[config.mk]
export PLATFORM = asap7
export DESIGN_NAME = sequential_multiply_unit
export DESIGN_NICKNAME = d
export VERILOG_FILES = /design/src/rtl/matrix_pkg.sv /design/src/rtl/sequential_multiply_unit.sv
export SDC_FILE = /design/constraint.sdc
export NUM_CORES = 1
export LEC_CHECK = 0
export BUFFER_PORTS_ARGS = -buffer_cell BUFx4_ASAP7_75t_R
export CORE_ASPECT_RATIO = 1.4
export CORE_MARGIN = 1
export CORE_UTILIZATION = 45
export CORNER = BC
export CTS_CLUSTER_DIAMETER = 50
export DETAILED_ROUTE_END_ITERATION = 7
export PLACE_DENSITY = 0.64
export SLEW_MARGIN = 20
export SYNTH_ARGS = -nofsm -noshare
export SYNTH_HDL_FRONTEND = slang
export SYNTH_SLANG_ARGS = --single-unit
[constraint.sdc]
# times in ps, capacitances in fF
create_clock -name clock -period 360 [get_ports clock]
set_clock_uncertainty 5 [all_clocks]
set_input_delay 108 -clock clock [delete_from_list [all_inputs] [get_ports clock]]
set_output_delay 108 -clock clock [all_outputs]
set_load 2 [all_outputs]
[src/rtl/matrix_pkg.sv]
// Shared definitions for the matrix datapath: default widths and the
// multiply/accumulate FSM state type.
package matrix_pkg;

  localparam int unsigned DEFAULT_VAR_WIDTH  = 8;
  localparam int unsigned DEFAULT_DATA_WIDTH = 2 * DEFAULT_VAR_WIDTH;

  typedef enum logic [1:0] {
    IDLE = 2'd0,
    MULT = 2'd1,
    DONE = 2'd2
  } state_t;

endpackage

[src/rtl/sequential_multiply_unit.sv]
// Shift-add multiplier: one operand bit per cycle, optional two's-complement
// operands handled as sign-magnitude, result held until the next product.
module sequential_multiply_unit
  import matrix_pkg::*;
#(
  parameter int unsigned DATA_WIDTH = DEFAULT_DATA_WIDTH,
  parameter int unsigned VAR_WIDTH  = DEFAULT_VAR_WIDTH
) (
  input  logic                  clock,
  input  logic                  reset,
  input  logic                  clear,
  input  logic                  start,
  input  logic                  sign_en,
  input  logic [VAR_WIDTH-1:0]  a,
  input  logic [VAR_WIDTH-1:0]  b,
  output logic                  busy,
  output logic                  listo,
  output logic [DATA_WIDTH-1:0] result
);

  localparam int unsigned CNT_W = $clog2(VAR_WIDTH + 1);

  state_t                state;
  logic [DATA_WIDTH-1:0] mcand;
  logic [DATA_WIDTH-1:0] partial;
  logic [VAR_WIDTH-1:0]  mplier;
  logic [CNT_W-1:0]      iter;
  logic                  neg_flag;

  logic [VAR_WIDTH-1:0]  a_mag;
  logic [VAR_WIDTH-1:0]  b_mag;
  logic [DATA_WIDTH-1:0] partial_next;
  logic [DATA_WIDTH-1:0] product_final;

  // Magnitudes stay unsigned, so the most negative operand maps to 2^(W-1) cleanly.
  always_comb begin
    a_mag         = a;
    b_mag         = b;
    partial_next  = partial;
    product_final = '0;
    if (sign_en && a[VAR_WIDTH-1]) a_mag = ~a + VAR_WIDTH'(1);
    if (sign_en && b[VAR_WIDTH-1]) b_mag = ~b + VAR_WIDTH'(1);
    if (mplier[0]) partial_next = partial + mcand;
    product_final = neg_flag ? (~partial_next + DATA_WIDTH'(1)) : partial_next;
  end

  always_ff @(posedge clock or negedge reset) begin
    if (!reset) begin
      state    <= IDLE;
      busy     <= 1'b0;
      listo    <= 1'b0;
      result   <= '0;
      mcand    <= '0;
      partial  <= '0;
      mplier   <= '0;
      iter     <= '0;
      neg_flag <= 1'b0;
    end else if (clear) begin
      state    <= IDLE;
      busy     <= 1'b0;
      listo    <= 1'b0;
      result   <= '0;
      mcand    <= '0;
      partial  <= '0;
      mplier   <= '0;
      iter     <= '0;
      neg_flag <= 1'b0;
    end else begin
      listo <= 1'b0;
      case (state)
        IDLE: begin
          if (start) begin
            state    <= MULT;
            busy     <= 1'b1;
            mcand    <= DATA_WIDTH'(a_mag);
            mplier   <= b_mag;
            neg_flag <= sign_en & (a[VAR_WIDTH-1] ^ b[VAR_WIDTH-1]);
            partial  <= '0;
            iter     <= '0;
          end
        end
        MULT: begin
          partial <= partial_next;
          mcand   <= mcand << 1;
          mplier  <= mplier >> 1;
          iter    <= iter + CNT_W'(1);
          if (iter == CNT_W'(VAR_WIDTH - 1)) begin
            state  <= DONE;
            result <= product_final;
            listo  <= 1'b1;
          end
        end
        DONE: begin
          state <= IDLE;
          busy  <= 1'b0;
        end
        default: begin
          state <= IDLE;
          busy  <= 1'b0;
        end
      endcase
    end
  end

endmodule

==> Word-level counts from Yosys, hierarchy flattened <==
Index checks and enable logic that the tools add are counted.
{ "classes": {"muxes": 32, "eq_ne": 5, "bitwise_logic": 5, "reduce_logical": 13, "addsub": 5} }
{ "op_table": {"columns": ["operator", "count"], "rows": [
  ["$mux W16", 9],
  ["$pmux W16 S2", 2],
  ["$mux W8", 4],
  ["$add A16 B1 Y16 const B", 1],
  ["$add A16 B16 Y16", 1],
  ["$add A8 B1 Y8 const B", 2],
  ["$not A16 Y16", 1],
  ["$not A8 Y8", 2],
  ["$pmux W8 S2", 1],
  ["$reduce_and A2 Y1", 5],
  ["$mux W1", 8],
  ["$mux W4", 2],
  ["$pmux W4 S2", 1],
  ["$reduce_bool A2 Y1", 4],
  ["$mux W2", 3],
  ["$ne A3 B3 Y1 const B", 2],
  ["$add A4 B1 Y4 const B", 1],
  ["$eq A4 B3 Y1 const B", 1],
  ["$pmux W2 S2", 1],
  ["$reduce_bool A3 Y1", 1],
  ["$eq A2 B1 Y1 const B", 1],
  ["$logic_and A1 B1 Y1", 2],
  ["$logic_not A2 Y1", 1],
  ["$ne A2 B2 Y1 const B", 1],
  ["other kinds (3)", 3]
]} }
{ "totals": {"input_bits": 21, "wordCells": 69, "ff_bits": 65, "out_inout_bits": 18} }

==> Logic depth before layout (Yosys ltp) <==
Gate-level depths: netlist of the first run.
{ "logic_depth": {"depth_word": 8, "depth_mapped": 13, "ltp_nobuf": 12} }

==> Worst setup path before layout of the first run <==
No wires, ideal clock.
{ "synth_path": {"kind": "flip-flop to flip-flop", "from": "register partial[0]", "to": "register result[13]", "path_stages_with_launch": 14, "synth_period_minus_slack_ps": 332.7, "arrival_ps": 311.4, "required_ps": 338.7, "setup_time_ps": 16.3, "path_buffers": 1, "path_slack_ps": 27.3, "cell_sequence": "DFFASRHQNx1 > BUFx3 > NOR2x1 > FAx1 > XNOR2x2 > OR3x1 > AO21x1 > AOI221x1 > AND4x1 > OA211x2 > AND3x2 > AO21x1 > XNOR2x1 > OAI22x1"} }
{ "synth_via": {"elab_chain_len": 8} }
{ "synth_rtl": {"columns": ["item", "line", "rtl"], "rows": [
  ["start: declaration", "sequential_multiply_unit.sv:25", "logic [DATA_WIDTH-1:0] partial;"],
  ["start signal: assignment", "sequential_multiply_unit.sv:83", "partial <= partial_next;"],
  ["$add A16 B16 Y16", "sequential_multiply_unit.sv:43", "if (mplier[0]) partial_next = partial + mcand;"],
  ["$mux W16 (*)", "sequential_multiply_unit.sv:43", null],
  ["$not A16 Y16", "sequential_multiply_unit.sv:44", "product_final = neg_flag ? (~partial_next + DATA_WIDTH'(1)) : partial_next;"],
  ["$add A16 B1 Y16", "sequential_multiply_unit.sv:44", null],
  ["$mux W16 (*)", "sequential_multiply_unit.sv:44", null],
  ["$mux W16 (*)", "sequential_multiply_unit.sv:87", "if (iter == CNT_W'(VAR_WIDTH - 1)) begin"],
  ["$mux W16 (*)", "sequential_multiply_unit.sv:70", "case (state)"],
  ["$mux W16 (*)", "sequential_multiply_unit.sv:58", "end else if (clear) begin"],
  ["end signal: assignment", "sequential_multiply_unit.sv:89", "result <= product_final;"],
  ["end: declaration", "sequential_multiply_unit.sv:18", "output logic [DATA_WIDTH-1:0] result"]
]} }
Every way passes the cells marked *; elsewhere a longest branch is shown, timed or not. The select of a mux whose other input is x is not followed.
A chain may end at the register's enable or synchronous reset.

==> Worst setup path in the final report of the first run <==
{ "layout_path": {"from": "register mcand[1]", "to": "register result[13]"} }
{ "layout_via": {"elab_chain_len": 8} }
{ "layout_rtl": {"columns": ["item", "line", "rtl"], "rows": [
  ["start: declaration", "sequential_multiply_unit.sv:24", "logic [DATA_WIDTH-1:0] mcand;"],
  ["start signal: assignment", "sequential_multiply_unit.sv:75", "mcand <= DATA_WIDTH'(a_mag);"],
  ["start signal: assignment", "sequential_multiply_unit.sv:84", "mcand <= mcand << 1;"],
  ["$add A16 B16 Y16 (*)", "sequential_multiply_unit.sv:43", null],
  ["$mux W16 (*)", "sequential_multiply_unit.sv:43", null],
  ["$not A16 Y16", "sequential_multiply_unit.sv:44", null],
  ["$add A16 B1 Y16", "sequential_multiply_unit.sv:44", null],
  ["$mux W16 (*)", "sequential_multiply_unit.sv:44", null],
  ["$mux W16 (*)", "sequential_multiply_unit.sv:87", null],
  ["$mux W16 (*)", "sequential_multiply_unit.sv:70", null],
  ["$mux W16 (*)", "sequential_multiply_unit.sv:58", null]
]} }
Marks and branches as above.

==> out/results.md, run 1 <==
Status
- **run status** finished, final reports clean

Global route
- **wire length of the first global-routing pass** 2280 um
- **vias in the first global route** 4787
- **GR Overflow Total** 0
- **Overall Global Routing Usage** 7.76%
- **maximum number of pins on one net before global-route repair** 66

Finish
- **Layout Nets** 634
- **# fillers** 847
- **area delta synth->final** 14.0%
- **share of final-layout standard cells stronger than drive strength 1** 33.7%
- **antenna cells** 0
- **final instance count without filler cells** 727

Route
- **average routed wire per standard cell** 1.91 um
- **number of remaining DRC errors** 0
- **vias per inst** 7.04
- **Final Routed Wirelength** 1390 um
- **wire length on M3** 747 um
- **length of routed M4 wiring** 98 um
- **WL M2** 522 um
- **via count** 5115
- **TritonRoute pass-1 iters** 3
- **Iter 0 DRT Violations** 107
- **Routed Antenna Nets** 0

Die
- **initial core utilization** 46.3%
- **I/O pin cnt** 39
- **Core Footprint** 160 um2
- **die outline height** 17.2 um
- **overall die area** 220 um2
- **number of rows created at floorplan** 55
- **floorplan die width** 12.8 um

Setup path
- **Arr. time, crit path** 369 ps
- **Reg2Reg Setup Slack** 17 ps
- **sort of element at the end of the critical path** flop
- **top fanout value on the critical path** 4
- **Reg2Reg Capture Point** result[13]
- **worst reg2reg startpoint** mcand[1]
- **number of cell instances on the worst register-to-register path** 12
- **critical path launch point type** flop
- **data required time of the critical path** 386 ps
- **critical path start-end classification** flop to flop

Timing
- **number of failing hold endpoints at the final stage** 0
- **Max Freq** 2910 MHz
- **sum of negative setup slack** 0 ps
- **worst hold-check slack** 33.6 ps
- **setup violators final** 0
- **final worst setup slack** 16.7 ps
- **headroom to the max-slew limit** 50.4%
- **unrepaired setup endpoints after global routing** no
- **post-layout minimum cycle time** 343 ps
- **max-slew violation count** 0
- **transition at the pin with the smallest max-transition slack** 159 ps
- **post-route fraction of the period consumed by the critical path** 95.3%

Placed design
- **pre-CTS setup slack** 20.9 ps
- **Port Buffer Count** 38
- **Detail Placement HPWL** 1060 um
- **RePlAce Congestion** 0.571
- **placed insts** 711

Yosys
- **cell types with the largest area share after synthesis** DFFASRHQNx1, OAI22x1, XNOR2x2
- **Syn Inst Count** 518
- **count of cell types in the netlist** 44
- **number of warnings issued by yosys** 1
- **FFs w/ async S/R, synth** 100%
- **synthesis-stage register bit count** 65
- **flip-flop cell with the highest count after synthesis** DFFASRHQNx1
- **share of the synthesized area in the top cell type** 33.4%
- **dominant cell by count in the synthesized netlist** DFFASRHQNx1
- **synthesized area divided by synthesized cell count** 0.143 um2
- **top cells by count, synth** DFFASRHQNx1, INVx1, OAI22x1
- **synthesized cell area** 73.8 um2
- **share of the yosys chip area belonging to registers** 33.4%
- **biggest area consumer among synthesized cells** DFFASRHQNx1

Power and ir drop
- **overall power consumption** 536 uW
- **standby leakage power** 45.2 nW
- **power density over the cells** 6370 nW/um2
- **maximum ir drop on the vdd rail** 2.85 mV

Clock tree
- **total number of clock tree sinks** 65
- **CTS root buffer** BUFx4
- **number of buffers between clock root and the deepest sink** 2
- **deepest level of the CTS H-tree** 3
- **CTS clk-pin slew, worst paths** 16 ps
- **Post-CTS Setup Bufs** 0
- **total of cells resized after clock tree synthesis** 0
- **clock latency at the later pin of the worst-skew pair** 46 ps
- **clock tree from TritonCTS** built
- **CTS Buf Count** 9
- **number of buffers inserted by hold repair at cts** 0

Flow run
- **count of max-cap constraint violations** 0

Hold path
- **start point of the worst min-delay path** result[0]
- **Min-Delay Path Class** flop to flop
- **endpoint of the worst hold path** result[0]
- **cell depth of the worst hold path** 1

## registers in the layout, summed over array words and instances (netlist names)
| name | count |
|---|---|
| mcand | 16 |
| partial | 16 |
| result | 16 |
| mplier | 8 |
| iter | 4 |
| state | 2 |
| busy | 1 |
| listo | 1 |
| neg_flag | 1 |
## worst max-delay path: stages (launching register included)
cell,delay [ps]
DFFASRHQNx1,44
INVx1,16
FAx1,35
OAI21x1,19
AO21x1,28
AO221x1,34
AND3x1,17
OR4x1,28
OA211x2,32
AND3x2,19
AO21x1,19
XNOR2x1,17
OAI22x1,11
## metal layers
metal,part of all wire [%],track usage (%)
M2,38,17.3
M3,54,16.6
M4,7.1,1.96
M5,1.5,1.71
M6,0,0
M7,0,0
## how the worst max path moves through the flow
| stage | start | endpoint | cells past startpoint |
|---|---|---|---|
| floorplan | partial[0] | result[13] | 13 |
| global placement | mcand[1] | result[13] | 12 |
| detailed placement | mcand[1] | result[13] | 12 |
| CTS | mcand[1] | result[13] | 12 |
| global route | mcand[1] | result[13] | 12 |
| finish | mcand[1] | result[13] | 12 |
## area by class of cell
| type | count | area [um2] | share of cell area [%] |
|---|---|---|---|
| Multi-Input combinational cell | 366 | 43.9 | 52.1 |
| Sequential cell | 65 | 24.6 | 29.3 |
| Timing Repair Buffer | 57 | 5.66 | 6.72 |
| Tap cell | 110 | 3.21 | 3.81 |
| Tie cell | 65 | 2.84 | 3.38 |
| Inverter | 48 | 2.10 | 2.49 |
| Clock buffer | 15 | 1.78 | 2.11 |
| Clock inverter | 1 | 0.0729 | 0.0866 |
## metrics by stage
stage	cell area, um2	util, %
CTS	84.2	52.7
global placement	82.3	51.6
global route	84.2	52.7
finish	84.2	52.7
floorplan	76.6	-
detailed placement	82.3	51.6
## power breakdown
group          internal [mW]  total, mW  switching (mW)
sequential             0.171      0.186          0.0145
combinational         0.0590      0.132          0.0733
clock                  0.121      0.218          0.0974
## layout by cell type (no fill, tap or decap), types with 2 or more instances in the layout
cell         count
BUFx2            3
OA211x2         14
TIEHIx1         65
AO222x2          5
OR4x1            7
BUFx6f           2
NAND2x1         25
OR2x2           20
INVx1           48
OR3x1           14
BUFx4           47
AO31x2           2
NAND3x1          7
AOI21x1         10
MAJx2            9
AO221x1          4
AO32x1           9
XNOR2x2         24
AO21x1          32
OAI22x1         43
XNOR2x1          7
AND4x1           7
AND2x2          21
BUFx3           17
AND3x1          20
OA31x2           3
AOI221x1         3
XOR2x2          16
OA21x2          12
NOR2x1          22
BUFx12           2
OA222x2          4
OAI21x1         10
AOI211x1         5
NOR3x1           2
DFFASRHQNx1     65
## kinds of logic after synthesis
group | after synthesis | share of synthesized area, %
other cells | 1 | 0.0593
flops | 65 | 33.4
fa+ha+maj | 10 | 1.88
compound gates | 161 | 28.4
simple gates | 148 | 18.8
buf+inv | 86 | 7.13
xor+xnor | 47 | 10.3
(Power assumes the default switching activity.)
==> inputs of run 2 (changes only) <==
--- a/config.mk
+++ b/config.mk
@@ -12,7 +12,7 @@
 export CORNER = BC
 export CTS_CLUSTER_DIAMETER = 50
 export DETAILED_ROUTE_END_ITERATION = 7
-export PLACE_DENSITY = 0.64
+export PLACE_DENSITY_LB_ADDON = 0.3
 export SLEW_MARGIN = 20
 export SYNTH_ARGS = -nofsm -noshare
 export SYNTH_HDL_FRONTEND = slang
==> out/results.md, run 2 (synthesized netlist as in run 1, its figures left out) <==
Status
- **run status** finished, final reports clean

Clock tree
- **number of buffers between clock root and the deepest sink** 2, unchanged
- **number of buffers inserted by hold repair at cts** 0, unchanged
- **clock latency at the later pin of the worst-skew pair** 48 ps, about the same
- **CTS Buf Count** 9, unchanged
- **deepest level of the CTS H-tree** 3, unchanged
- **clock tree from TritonCTS** built
- **total of cells resized after clock tree synthesis** 0, unchanged
- **Post-CTS Setup Bufs** 0, unchanged
- **total number of clock tree sinks** 65, unchanged
- **CTS clk-pin slew, worst paths** 19 ps, +3 ps
- **CTS root buffer** BUFx4

Placed design
- **Port Buffer Count** 38, unchanged
- **placed cell area** 82.3 um2, about the same
- **RePlAce Congestion** 0.598, +4.8%
- **Detail Placement HPWL** 1060 um, +0.10%

Finish
- **registers with the most flip-flops** mcand: 16 flops, partial: 16 flops, result: 16 flops
- **antenna cells** 0, unchanged
- **Layout Nets** 634, unchanged
- **final non-filler cell area** 83.9 um2, -0.31%
- **most frequent cells in the layout** DFFASRHQNx1, TIEHIx1, INVx1, BUFx4, OAI22x1
- **area delta synth->final** 13.7%
- **share of final-layout standard cells stronger than drive strength 1** 33.7%, unchanged

Route
- **via count** 5153, +0.74%
- **Final Routed Wirelength** 1370 um, -1.7%
- **Iter 0 DRT Violations** 104, -2.8%
- **average routed wire per standard cell** 1.88 um, -1.7%
- **vias per inst** 7.09, +0.74%
- **number of remaining DRC errors** 0, unchanged
- **Routed Antenna Nets** 0, unchanged
- **TritonRoute pass-1 iters** 4, +1

Timing
- **headroom to the max-slew limit** 51.5%, +1.1 points
- **post-layout minimum cycle time** 347 ps, +3.79 ps
- **post-route fraction of the period consumed by the critical path** 96.4%, +1.1 points
- **setup violators final** 0, unchanged
- **Max Freq** 2880 MHz, -1.1%
- **transition at the pin with the smallest max-transition slack** 155 ps, -3.42 ps
- **worst hold-check slack** 33.5 ps, -0.0884 ps
- **sum of negative setup slack** 0 ps, unchanged
- **max-slew violation count** 0, unchanged
- **unrepaired setup endpoints after global routing** no
- **number of failing hold endpoints at the final stage** 0, unchanged

Setup path
- **Arr. time, crit path** 373 ps, +5 ps
- **Reg2Reg Setup Slack** 13 ps, -4 ps
- **data required time of the critical path** 386 ps, about the same
- **sort of element at the end of the critical path** flop
- **critical path launch point type** flop
- **top fanout value on the critical path** 4, unchanged
- **critical path start-end classification** flop to flop

Hold path
- **Min-Delay Path Class** flop to flop

Global route
- **GR Overflow Total** 0, unchanged
- **vias in the first global route** 4895, +2.3%
- **wire length of the first global-routing pass** 2290 um, +0.48%
- **Overall Global Routing Usage** 7.80%, +0.033 points
- **maximum number of pins on one net before global-route repair** 66, unchanged

Die
- **floorplan die width** 12.8 um, unchanged
- **die outline height** 17.2 um, unchanged
- **overall die area** 220 um2, unchanged
- **I/O pin cnt** 39, unchanged
- **initial core utilization** 46.3%, unchanged
- **number of rows created at floorplan** 55, unchanged
- **Core Footprint** 160 um2, unchanged

Power and ir drop
- **standby leakage power** 44.9 nW, -0.67%
- **maximum ir drop on the vdd rail** 2.18 mV, -24%
- **power density over the cells** 6140 nW/um2, -3.7%

Flow run
- **count of max-cap constraint violations** 0, unchanged

## run 2: changes by cell type in the layout (fill, tap and decap cells not counted), sizes merged
cell / delta
INV: +5
BUF: -5
## run 2: worst paths after layout
check / startpoint / end / depth (start not counted)
setup / recovery: mcand[1] / result[14] / 12
max in group asynchronous: reset / iter[0] / 1
hold / removal: result[5] / result[5] / 1
hold reg to reg: result[5] / result[5] / 1
min in group asynchronous: reset / result[2] / 1
setup reg to reg: mcand[1] / result[14] / 12
## run 2: critical path, cell delays in order, from the launching register on
cell	delay (ps)
DFFASRHQNx1	45
INVx1	16
FAx1	35
OAI21x1	20
AO21x1	29
AO221x1	35
AND3x1	18
OR4x1	28
OA211x2	32
AND3x2	18
AO21x1	19
XNOR2x1	17
OAI22x1	10
## run 2: stage by stage
step	util (%)	cells	setup WS, ps	total power [mW]
floorplan	-	582	27.3	0.297
global placement	51.5	711	23.5	0.320
detailed placement	51.5	711	19.9	0.322
CTS	52.6	727	16.1	0.518
global route	52.6	727	4.20	0.533
finish	52.6	727	13.0	0.515
## run 2: metal layers
metal	vias up	wire length (um)	part of all wire, %	global-route usage, %
M7	-	0	0	0
M4	27	98	7.2	1.85
M2	2945	491	36	16.7
M5	0	27	2.0	2.22
M6	0	0	0	0
M1	1962	-	-	-
M3	219	750	55	17.0
## run 2: report_power, final
group	switching, mW	internal [mW]	total [mW]
registers	0.0141	0.171	0.185
clock network	0.110	0.0881	0.198
logic	0.0732	0.0590	0.132
total	0.197	0.318	0.515
## run 2: cell type report
class | count | area [um2]
inverters | 48 | 2.10
flip-flops and latches | 65 | 24.6
repair buffers | 57 | 5.60
clock inverters | 6 | 0.496
well taps | 110 | 3.21
clock buffers | 10 | 1.15
tie cells | 65 | 2.84
multi-input cells | 366 | 43.9
fillers | 845 | 75.7
